## config.mk

```make
export PLATFORM = asap7
export DESIGN_NAME = dram_arbiter
export DESIGN_NICKNAME = d
export VERILOG_FILES = /design/src/rtl/dram_arbiter.sv
export SDC_FILE = /design/constraint.sdc
export NUM_CORES = 1
export LEC_CHECK = 0
export ABC_AREA = 1
export BUFFER_PORTS_ARGS = -buffer_cell BUFx2_ASAP7_75t_R
export CORE_AREA = 1 1 9.7 9.9
export CORNER = TC
export CTS_CLUSTER_SIZE = 8
export DETAILED_ROUTE_END_ITERATION = 7
export DIE_AREA = 0 0 10.7 10.9
export HOLD_SLACK_MARGIN = 5.0
export PLACE_DENSITY_LB_ADDON = 0.25
export SYNTH_ARGS = -nofsm -noshare
export SYNTH_HDL_FRONTEND = slang
export SYNTH_SLANG_ARGS = --single-unit
```

## constraint.sdc

```tcl
# times in ps, capacitances in fF
create_clock -name clk -period 326 [get_ports clk]
set_clock_uncertainty 15 [all_clocks]
set_input_delay 65.2 -clock clk [delete_from_list [all_inputs] [get_ports clk]]
set_output_delay 65.2 -clock clk [all_outputs]
set_load 5 [all_outputs]
```

## src/rtl/dram_arbiter.sv

```systemverilog
// Four-requester DRAM burst arbiter: one winner per transaction, four fixed beats, then a release cycle.
// Define DRAM_ARB_ROUND_ROBIN_EN for rotating priority; otherwise requester 0 always has highest priority.
module dram_arbiter (
    input  logic        clk,
    input  logic        rst,
    input  logic [3:0]  req,
    input  logic [3:0]  req_we,
    input  logic [63:0] req_addr,
    output logic [3:0]  gnt,
    output logic [3:0]  done,
    output logic        busy,
    output logic [3:0]  en,
    output logic [7:0]  dram_address,
    output logic        dram_we
);

    typedef enum logic [2:0] {IDLE, BEAT1, BEAT2, BEAT3, BEAT4, REL} state_t;

    state_t      state_q, state_d;
    logic [1:0]  winner_q, winner_d;
    logic [7:0]  addr_q, addr_d;
    logic [7:0]  stride_q, stride_d;
    logic        we_q, we_d;
    logic [1:0]  pick;
    logic [15:0] slice;

`ifdef DRAM_ARB_ROUND_ROBIN_EN
    logic [1:0] ptr_q, ptr_d;
    logic [1:0] idx;

    // Scan from the farthest offset down so the nearest requester at/after the pointer wins.
    always_comb begin
        pick = ptr_q;
        idx  = '0;
        for (int i = 3; i >= 0; i--) begin
            idx = ptr_q + 2'(i);
            if (req[idx]) pick = idx;
        end
    end
`else
    always_comb begin
        pick = '0;
        for (int i = 3; i >= 0; i--) begin
            if (req[i]) pick = 2'(i);
        end
    end
`endif

    assign slice = req_addr[{pick, 4'b0000} +: 16];

    // NOTE: every signal gets a default before the case so no path leaves it unassigned (no latches).
    always_comb begin
        state_d  = state_q;
        winner_d = winner_q;
        addr_d   = addr_q;
        stride_d = stride_q;
        we_d     = we_q;
`ifdef DRAM_ARB_ROUND_ROBIN_EN
        ptr_d    = ptr_q;
`endif
        case (state_q)
            IDLE: begin
                if (|req) begin
                    state_d  = BEAT1;
                    winner_d = pick;
                    addr_d   = slice[15:8];
                    // A zero stride makes the beats repeat the base row for non-stepping loads.
                    stride_d = (slice[7] | req_we[pick]) ? {1'b0, slice[6:0]} : 8'h00;
                    we_d     = req_we[pick];
`ifdef DRAM_ARB_ROUND_ROBIN_EN
                    ptr_d    = pick + 2'd1;
`endif
                end
            end
            BEAT1: begin state_d = BEAT2; addr_d = addr_q + stride_q; end
            BEAT2: begin state_d = BEAT3; addr_d = addr_q + stride_q; end
            BEAT3: begin state_d = BEAT4; addr_d = addr_q + stride_q; end
            BEAT4: state_d = REL;
            REL:   state_d = IDLE;
            default: state_d = IDLE;
        endcase
    end

    // NOTE: sequential state uses non-blocking assignments only; combinational logic above uses blocking.
    // NOTE: the address register is reset too, since dram_address must read 8'h00 after reset.
    always_ff @(posedge clk) begin
        if (rst) begin
            state_q  <= IDLE;
            winner_q <= '0;
            addr_q   <= '0;
            stride_q <= '0;
            we_q     <= 1'b0;
`ifdef DRAM_ARB_ROUND_ROBIN_EN
            ptr_q    <= '0;
`endif
        end else begin
            state_q  <= state_d;
            winner_q <= winner_d;
            addr_q   <= addr_d;
            stride_q <= stride_d;
            we_q     <= we_d;
`ifdef DRAM_ARB_ROUND_ROBIN_EN
            ptr_q    <= ptr_d;
`endif
        end
    end

    always_comb begin
        gnt     = '0;
        done    = '0;
        en      = '0;
        dram_we = 1'b0;
        case (state_q)
            BEAT1: begin en = 4'b0001; gnt = 4'b0001 << winner_q; dram_we = we_q; end
            BEAT2: begin en = 4'b0010; gnt = 4'b0001 << winner_q; dram_we = we_q; end
            BEAT3: begin en = 4'b0100; gnt = 4'b0001 << winner_q; dram_we = we_q; end
            BEAT4: begin en = 4'b1000; gnt = 4'b0001 << winner_q; dram_we = we_q; end
            REL:   done = 4'b0001 << winner_q;
            default: ;
        endcase
    end

    assign busy         = (state_q != IDLE);
    assign dram_address = addr_q;

endmodule

```

## Word level (Yosys, flattened, before mapping)

Index checks and enable logic that the tools add are counted.

| storage, ports and cells | value |
|---|---|
| bits in registers | 22 |
| bits of input ports | 74 |

| cells by class | value |
|---|---|
| add/subtract/negate cells | 1 |
| order comparisons | 1 |
| eq/ne operators | 6 |
| shifts and indexed selects | 2 |
| mux-type cells | 15 |
| bitwise gates (word level) | 1 |
| reduce and logical (&&, ||, !) cells | 8 |

Operator list:

| operator | number |
|---|---|
| 64-bit by 7-bit indexed part select with 16-bit output | 1 |
| 4-bit case mux with 4 select lines | 1 |
| 8-bit case mux with 2 select lines | 1 |
| 3-bit case mux with 5 select lines | 1 |
| 8-bit adder | 1 |
| 2-bit two-way mux | 4 |
| 4-bit two-way mux | 2 |
| 8-bit two-way mux | 1 |
| 4-bit OR reduction | 2 |
| 7-bit two-way mux | 1 |
| 3-bit by 2-bit == test with 1-bit output, second input constant | 2 |
| 3-bit == test, second input constant | 2 |
| 2-bit AND reduction | 2 |
| 1-bit by 2-bit left shift with 4-bit output, first input constant | 1 |
| 3-bit by 1-bit == test with 1-bit output, second input constant | 1 |
| 3-bit logical NOT | 1 |
| 2-bit by 3-bit less-than comparator with 1-bit output, second input constant | 1 |
| 3-bit two-way mux | 1 |
| 3-bit nonzero test | 1 |
| 3-bit OR reduction | 1 |
| 1-bit binary-select mux with 2-bit select | 1 |
| 1-bit two-way mux | 2 |
| 2-bit != test, second input constant | 1 |
| 2-bit nonzero test | 1 |
| 1-bit OR | 1 |

## Longest topological paths before layout

Gate-level depths: netlist of run 1.

| logic depth | value |
|---|---|
| word-level depth | 8 |
| mapped depth | 9 |
| depth with buffers taken out | 8 |

## Worst setup path after synthesis of run 1

No wires, ideal clock.

| timing | value |
|---|---|
| kind | register -> output |
| start | register state_q[1] |
| end | output port gnt[0] |
| arrival time | 239.0 ps |
| required time | 245.8 ps |
| setup slack | 6.8 ps |
| cell stages (with the launch flop) | 6 |
| cell sequence | DFFHQNx1 -> INVx1 -> AND3x1 -> NOR2x1 -> NAND2x1 -> AND3x1 |

| on the way | value |
|---|---|
| word-level cells in the longest chain between the ends | 3 |
| elaborated cells on any way between the ends | 6 |

RTL lines:

| item | RTL line | text |
|---|---|---|
| start: declaration | 19 | `state_t state_q, state_d;` |
| start signal: assignment | 97 | `state_q <= state_d;` |
| 3-bit == test, or another cell as far along | 113 | `case (state_q)` |
| 4-bit OR reduction (no source line) (*) | -- |  |
| 4-bit two-way mux (*) | -- |  |
| end: declaration | 9 | `output logic [3:0] gnt,` |

Every way passes the cells marked *; elsewhere a longest branch is shown, timed or not.

## Worst setup path in the final report of run 1

| timing | value |
|---|---|
| start | register state_q[0] |
| end | output port gnt[0] |

Same word-level chain as after synthesis.

==> impl_metrics.sql, run 1 <==
INSERT INTO impl_metrics (metric_group, metric, value, unit) VALUES
('run_status', 'status', 'finished with violations', ''),
('run_status', 'violations', 'setup timing', ''),
('clock_tree', 'cts-htree-levels', '1', ''),
('grt', 'grt_use_total', '9.35', '%'),
('finish', 'area_delta_synth_final', '26.5', '%'),
('floorplanning', 'io_pins', '96', ''),
('logic_synthesis', 'ys.warnings.count', '1', ''),
('logic_synthesis', 'area_of_the_mapped_netlist', '38.4', 'um2'),
('drt', 'drt.antenna.violating_nets', '0', ''),
('clock_tree', 'ctsHoldBuffers', '0', ''),
('power_and_ir_drop', 'total_power', '0.000332', 'W'),
('place', 'dp.cells', '519', ''),
('sta', 'worst_slew_margin_rel', '69.4', '%'),
('finish', 'fraction_of_final_layout_cells_sized_beyond_drive_strength_1', '35.5', '%'),
('setup_path', 'cp.required', '246', 'ps'),
('grt', 'grt_pass1_wl', '1460', 'um'),
('power_and_ir_drop', 'power.density_cell_area', '6840', 'nW/um2'),
('logic_synthesis', 'syn_inst', '362', ''),
('logic_synthesis', 'synthDominantCellAreaShare', '16.4', '%'),
('setup_path', 'startpoint_type', 'flop', ''),
('setup_path', 'critical_path.reg2reg.endpoint', 'dram_address[4]$_SDFFE_PP0P_', ''),
('power_and_ir_drop', 'power.share.sequential', '30.2', '%'),
('finish', 'num_antenna_cells', '0', ''),
('clock_tree', 'cts_tree', 'done', ''),
('logic_synthesis', 'synth_sequential_area_ratio', '16.0', '%'),
('logic_synthesis', 'synthTopCellsByCount', 'INVx1_ASAP7_75t_R (58), AOI21x1_ASAP7_75t_R (54), OAI21x1_ASAP7_75t_R (42)', ''),
('sta', 'final_critical_path_setup_slack', '-24.7', 'ps'),
('place', 'post_dp_hpwl', '720', 'um'),
('drt', 'drt_iter0_drc', '61', ''),
('power_and_ir_drop', 'share_clk_of_total_power', '14.0', '%'),
('sta', 'setup_viol', '5', ''),
('finish', 'stdcell_count', '529', ''),
('drt', 'detail_route.first_pass.iterations', '2', ''),
('drt', 'vias', '3322', ''),
('setup_path', 'worst_path_largest_cell_delay', '72', 'ps'),
('sta', 'report.final.slew_viol_count', '0', ''),
('grt', 'globalRoute.totalOverflow', '0', ''),
('sta', 'post-route-period-util', '108', '%'),
('drt', 'via_per_inst', '6.28', ''),
('floorplanning', 'die_footprint', '117', 'um2'),
('finish', 'finalCoreUtilization', '65.1', '%'),
('logic_synthesis', 'yosys_register_bits', '21', ''),
('power_and_ir_drop', 'combinationalPowerShare', '55.8', '%'),
('logic_synthesis', 'synthTopCellsByArea', 'AOI21x1_ASAP7_75t_R (16%), DFFHQNx1_ASAP7_75t_R (16%), OAI21x1_ASAP7_75t_R (13%), AND3x1_ASAP7_75t_R (6.8%), INVx1_ASAP7_75t_R (6.6%)', ''),
('logic_synthesis', 'yosys.area_share.xor_xnor', '3.34', '%'),
('logic_synthesis', 'synth.net_count', '437', ''),
('clock_tree', 'ctsRootBufferMaster', 'BUFx2_ASAP7_75t_R', ''),
('sta', 'totalNegativeSetupSlack', '-105', 'ps'),
('drt', 'drt_drc_violations_left', '0', ''),
('setup_path', 'cell_by_cell_listing_of_the_critical_path', 'BUFx3, AND3x1, NOR2x1, NAND2x1, AND3x1, BUFx3', ''),
('drt', 'wl', '839', 'um'),
('logic_synthesis', 'avgSynthCellArea', '0.106', 'um2'),
('power_and_ir_drop', 'static-leakage-power', '40.5', 'nW'),
('setup_path', 'regToRegStartpoint', 'dram_address[0]$_SDFFE_PP0P_', ''),
('floorplanning', 'die-height', '10.9', 'um'),
('setup_path', 'capturing_element_of_the_worst_setup_path', 'gnt[0]', ''),
('clock_tree', 'cts_buffer_depth', '2', ''),
('floorplanning', 'dieWidth', '10.7', 'um'),
('setup_path', 'timing.reg2reg.worst_path_depth', '7', ''),
('place', 'io_buffers', '95', ''),
('floorplanning', 'initial_cell_density_of_the_core', '51.4', '%'),
('power_and_ir_drop', 'irDropWorstVdd', '2000', 'uV'),
('finish', 'nets', '541', ''),
('setup_path', 'critical_path_fanouts_max', '5', ''),
('setup_path', 'crit_start', 'state_q[0]$_SDFFE_PP0P_', ''),
('setup_path', 'r2r_setup_slack', '47', 'ps'),
('sta', 'worst_pin_slew', '97.8', 'ps'),
('setup_path', 'worstPathArrival', '271', 'ps'),
('power_and_ir_drop', 'power_switching_share', '42.6', '%'),
('worst_hold_path', 'timing.hold.worst.class', 'input port to flop', ''),
('logic_synthesis', 'yosys.area_share.adder', '0.532', '%');
worst min path at each step:
stage	start	endpoint	cells past startpoint
2_1_floorplan	dram_address[7]$_SDFFE_PP0P_	dram_address[7]$_SDFFE_PP0P_	2
3_3_place_gp	dram_address[7]$_SDFFE_PP0P_	dram_address[7]$_SDFFE_PP0P_	2
3_5_place_dp	dram_address[7]$_SDFFE_PP0P_	dram_address[7]$_SDFFE_PP0P_	2
4_1_cts	rst	stride_q[0]$_SDFFE_PP0P_	2
5_1_grt	rst	stride_q[1]$_SDFFE_PP0P_	2
6_report	rst	stride_q[6]$_SDFFE_PP0P_	2
sequential cells by signal (all words and copies together) (netlist names):
register / count
we_q: 1
state_q: 3
stride_q: 7
dram_address: 8
winner_q: 2
cells by family after synthesis:
kind of cell / after synthesis
AOI/OAI and AO/OA: 141
and+or+nand+nor: 110
buffers and inverters: 81
DFF: 21
xor gates and xnor gates: 8
adders and majority gates: 1
worst max-delay path: cells and delay by family (launching register included):
| family | cells | cell delay, ps |
|---|---|---|
| DFF | 1 | 72 |
| and+or+nand+nor | 4 | 99 |
| buffers and inverters | 2 | 50 |
per-stage QoR:
step                area (um2)  setup WS [ps]  hold WS (ps)
global route              48.6          -32.7          40.1
global placement          46.9           23.6          56.8
CTS                       48.2          -19.7          40.2
finish                    48.6          -24.7          40.9
floorplan                 38.4           6.82          54.5
detailed placement        46.9           18.9          57.4
area by class of cell:
| type | instances | area (um2) |
|---|---|---|
| multi-input cells | 260 | 27.9 |
| fillers | 456 | 26.1 |
| repair buffers | 120 | 9.46 |
| flip-flops and latches | 21 | 6.12 |
| inverters | 60 | 2.78 |
| well taps | 64 | 1.87 |
| clock buffers | 4 | 0.423 |
power by group through the flow:
stage | Sequential, W | Clock, W | Combinational, W
detailed placement | 0.000104 | 0 | 0.000179
global route | 0.000101 | 0.0000485 | 0.000195
global placement | 0.000104 | 0 | 0.000178
floorplan | 0.000104 | 0 | 0.000142
finish | 0.000100 | 0.0000466 | 0.000185
CTS | 0.000100 | 0.0000468 | 0.000184
timing repair:
item,4_1_cts,5_1_grt
pin swaps,5,3
setup buffers,6,0
endpoints found under the setup margin,6,10
gates resized for setup,11,10
placed cells by master, fill, tap and decap left out, types with 2 or more instances in the layout:
cell type	Yosys	layout
BUFx2_ASAP7_75t_R	11	88
INVx1_ASAP7_75t_R	58	56
AOI21x1_ASAP7_75t_R	54	54
OAI21x1_ASAP7_75t_R	42	42
BUFx3_ASAP7_75t_R	5	31
NOR2x1_ASAP7_75t_R	29	28
AND3x1_ASAP7_75t_R	30	27
AO21x1_ASAP7_75t_R	25	25
NAND2x1_ASAP7_75t_R	23	23
DFFHQNx1_ASAP7_75t_R	21	21
OA21x2_ASAP7_75t_R	17	17
OR3x1_ASAP7_75t_R	12	12
NOR3x1_ASAP7_75t_R	8	8
XOR2x2_ASAP7_75t_R	5	5
AND2x2_ASAP7_75t_R	4	4
AND3x4_ASAP7_75t_R	0	3
XNOR2x2_ASAP7_75t_R	3	3
BUFx6f_ASAP7_75t_R	2	3
INVx2_ASAP7_75t_R	1	2
NOR2x2_ASAP7_75t_R	1	2
NAND2x2_ASAP7_75t_R	2	2
routing by layer:
| metal | routed length, um | track usage (%) |
|---|---|---|
| M6 | 0 | 0 |
| M5 | 40 | 3.15 |
| M3 | 395 | 18.1 |
| M4 | 82 | 3.12 |
| M7 | 0 | 0 |
| M2 | 320 | 21.1 |
Power figures use the tool's default switching activity.
==> inputs of run 2 (changes only) <==
ABC_AREA = not set   (was 1)
CORE_AREA = 1 1 8.6 8.8   (was 1 1 9.7 9.9)
DIE_AREA = 0 0 9.6 9.8   (was 0 0 10.7 10.9)
clock period = 440 ps   (was 326 ps; I/O delays follow)
==> impl_metrics.sql, run 2 <==
INSERT INTO impl_metrics (metric_group, metric, value, unit) VALUES
('grt', 'grt_start_max_net_pins', '23', ''),
('clock_tree', 'cts_resized', '0', ''),
('logic_synthesis', 'yosys.area.top_type', 'DFFHQNx1_ASAP7_75t_R', ''),
('finish', 'final_common_cell', 'BUFx2_ASAP7_75t_R', ''),
('logic_synthesis', 'synthDominantCellAreaShare', '20.6', '%'),
('logic_synthesis', 'yosys.area_share.adder', '3.33', '%'),
('grt', 'first_global_vias', '2691', ''),
('logic_synthesis', 'synth_most_common_cell', 'AND3x1_ASAP7_75t_R', ''),
('logic_synthesis', 'synth_compound_area_share', '33.5', '%'),
('logic_synthesis', 'area_of_the_mapped_netlist', '29.8', 'um2'),
('grt', 'globalRoute.totalOverflow', '0', ''),
('clock_tree', 'cts_buffer_depth', '2', ''),
('floorplanning', 'core.rowCount', '28', ''),
('power_and_ir_drop', 'irDropWorstVdd', '1650', 'uV'),
('grt', 'grt_pass1_wl', '1150', 'um'),
('finish', 'num_antenna_cells', '0', ''),
('sta', 'setup_viol', '0', ''),
('floorplanning', 'initial_cell_density_of_the_core', '52.1', '%'),
('run_status', 'status', 'finished clean', ''),
('clock_tree', 'cts-htree-levels', '1', ''),
('power_and_ir_drop', 'total_power', '0.000238', 'W'),
('drt', 'wl', '700', 'um'),
('logic_synthesis', 'synth_ff_type', 'DFFHQNx1_ASAP7_75t_R', ''),
('sta', 'report.final.slew_viol_count', '0', ''),
('sta', 'totalNegativeSetupSlack', '0', 'ps'),
('clock_tree', 'clock_slew_at_reported_path_ffs', '39', 'ps'),
('logic_synthesis', 'synth_simple_gate_area_share', '28.0', '%'),
('logic_synthesis', 'synthTopCellsByCount', 'AND3x1_ASAP7_75t_R (40), INVx1_ASAP7_75t_R (25), OA21x2_ASAP7_75t_R (23)', ''),
('finish', 'fraction_of_final_layout_cells_sized_beyond_drive_strength_1', '52.0', '%'),
('setup_path', 'startpoint_type', 'flop', ''),
('logic_synthesis', 'async_reset_ff_share', '0', '%'),
('sta', 'final-hold-violation-count', '0', ''),
('finish', 'nets', '422', ''),
('logic_synthesis', 'avgSynthCellArea', '0.115', 'um2'),
('setup_path', 'cp.required', '337', 'ps'),
('logic_synthesis', 'yosys.area_share.xor_xnor', '5.97', '%'),
('drt', 'vias', '2744', ''),
('drt', 'drt.antenna.violating_nets', '0', ''),
('drt', 'via_per_inst', '6.83', ''),
('sta', 'fmaxAchievable', '2.42', 'GHz'),
('clock_tree', 'ctsHoldBuffers', '0', ''),
('logic_synthesis', 'yosys_register_bits', '21', ''),
('logic_synthesis', 'synth.net_count', '334', ''),
('finish', 'largest_register_ffs', '8', ''),
('place', 'post_dp_hpwl', '583', 'um'),
('sta', 'worst_slew_margin_rel', '66.3', '%'),
('sta', 'worst_pin_slew', '108', 'ps'),
('logic_synthesis', 'syn_inst', '259', ''),
('place', 'globalplace.congestion', '0.561', ''),
('clock_tree', 'cts_buffers', '3', ''),
('floorplanning', 'die_footprint', '94.1', 'um2'),
('worst_hold_path', 'timing.hold.worst.class', 'input port to flop', ''),
('clock_tree', 'cts_tree', 'done', ''),
('drt', 'drt_iter0_drc', '83', ''),
('finish', 'most-common-layout-cells', 'BUFx2_ASAP7_75t_R (98), AND3x1_ASAP7_75t_R (40), INVx1_ASAP7_75t_R (25)', ''),
('setup_path', 'setup.worst_path.class', 'flop to output pin', ''),
('flow_run', 'max_cap_viol_count', '0', ''),
('finish', 'area_delta_synth_final', '27.0', '%'),
('floorplanning', 'fp.coreArea', '57.2', 'um2'),
('grt', 'grt_use_total', '9.36', '%'),
('logic_synthesis', 'synthTopCellsByArea', 'DFFHQNx1_ASAP7_75t_R (21%), AND3x1_ASAP7_75t_R (12%), OA21x2_ASAP7_75t_R (7.9%), AO221x1_ASAP7_75t_R (5.4%), AO21x1_ASAP7_75t_R (5.0%)', ''),
('power_and_ir_drop', 'static-leakage-power', '31.9', 'nW'),
('logic_synthesis', 'yosysUniqueCellTypes', '35', ''),
('floorplanning', 'dieWidth', '9.60', 'um'),
('logic_synthesis', 'ys.warnings.count', '1', ''),
('clock_tree', 'post-cts-setup-buffers', '0', ''),
('sta', 'rsz_0062_raised_after_global_routing', 'no', ''),
('setup_path', 'critical_path_fanouts_max', '14', ''),
('setup_path', 'critPathCaptureType', 'output pin', ''),
('place', 'io_buffers', '95', ''),
('sta', 'timing.final.crit_period', '413', 'ps'),
('clock_tree', 'source_to_sink_clock_delay_at_the_later_pin_of_the_worst_skew_pair', '49', 'ps'),
('clock_tree', 'ctsRootBufferMaster', 'BUFx2_ASAP7_75t_R', ''),
('floorplanning', 'die-height', '9.80', 'um'),
('drt', 'detail_route.first_pass.iterations', '4', ''),
('drt', 'drt_drc_violations_left', '0', ''),
('drt', 'post_drt_wl_per_cell', '1.74', 'um'),
('sta', 'post-route-period-util', '94.0', '%'),
('floorplanning', 'io_pins', '96', ''),
('setup_path', 'worstPathArrival', '310', 'ps'),
('logic_synthesis', 'synth_comb_area_leader', 'compound AO/OA/AOI/OAI gates', ''),
('clock_tree', 'tritoncts_num_sinks', '21', ''),
('power_and_ir_drop', 'power.density_cell_area', '6290', 'nW/um2'),
('logic_synthesis', 'synth_sequential_area_ratio', '20.6', '%');
[run 2: final timing paths]
| check | cells past startpoint | slack [ps] | end | from |
|---|---|---|---|---|
| worst max-delay path | 5 | 27 | gnt[2] | state_q[2]$_SDFFE_PP0P_ |
| worst min-delay path | 2 | 48 | dram_address[2]$_SDFFE_PP0P_ | rst |
| worst max register to register | 6 | 82 | stride_q[5]$_SDFFE_PP0P_ | state_q[2]$_SDFFE_PP0P_ |
| worst min register to register | 1 | 60 | state_q[0]$_SDFFE_PP0P_ | state_q[0]$_SDFFE_PP0P_ |
[run 2: where the power goes]
part           internal, W  total [W]  switching (W)
sequential       0.0000694  0.0000820      0.0000126
combinational    0.0000644   0.000121      0.0000563
clock            0.0000166  0.0000352      0.0000186
[run 2: cells by family (layout without fill, tap and decap cells)]
kind of cell,count (synthesis),in the layout
fa+ha+maj,7,7
simple gates,92,92
flops,21,21
xor+xnor,11,11
buf+inv,43,130
compound gates,85,85
[run 2: area by class of cell]
type	instances	area, um2
clock buffers	4	0.423
fillers	317	19.3
inverters	25	1.09
multi-input cells	195	21.1
flip-flops and latches	21	6.12
well taps	56	1.63
repair buffers	101	7.45
[run 2: stage by stage]
step / worst slack [ps] / util, % / area (um2) / cells / hold WS (ps)
after floorplan: 103 / - / 29.8 / 259 / 57.5
after global placement: 88.0 / 65.4 / 37.4 / 398 / 62.5
after detailed placement: 85.2 / 65.4 / 37.4 / 398 / 62.1
after CTS: 28.2 / 66.1 / 37.8 / 402 / 47.3
after global routing: 18.0 / 66.1 / 37.8 / 402 / 50.3
final: 26.5 / 66.1 / 37.8 / 402 / 48.0
[run 2: critical path: stages (launching register included)]
cell and delay [ps]:
DFFHQNx1_ASAP7_75t_R 88, AND3x2_ASAP7_75t_R 65, INVx1_ASAP7_75t_R 26, AO21x1_ASAP7_75t_R 32, AND3x1_ASAP7_75t_R 21, BUFx2_ASAP7_75t_R 27
[run 2: per-layer routing]
metal  vias to the layer above  wire, um  GRT usage (%)  share of wire, %
M1                        1129         -              -                 -
M2                        1362       235           19.0                34
M3                         202       318           18.1                45
M4                          51       100           4.56                14
M5                           0        46           4.19               6.6
M6                           0         0              0                 0
M7                           -         0              0                 0
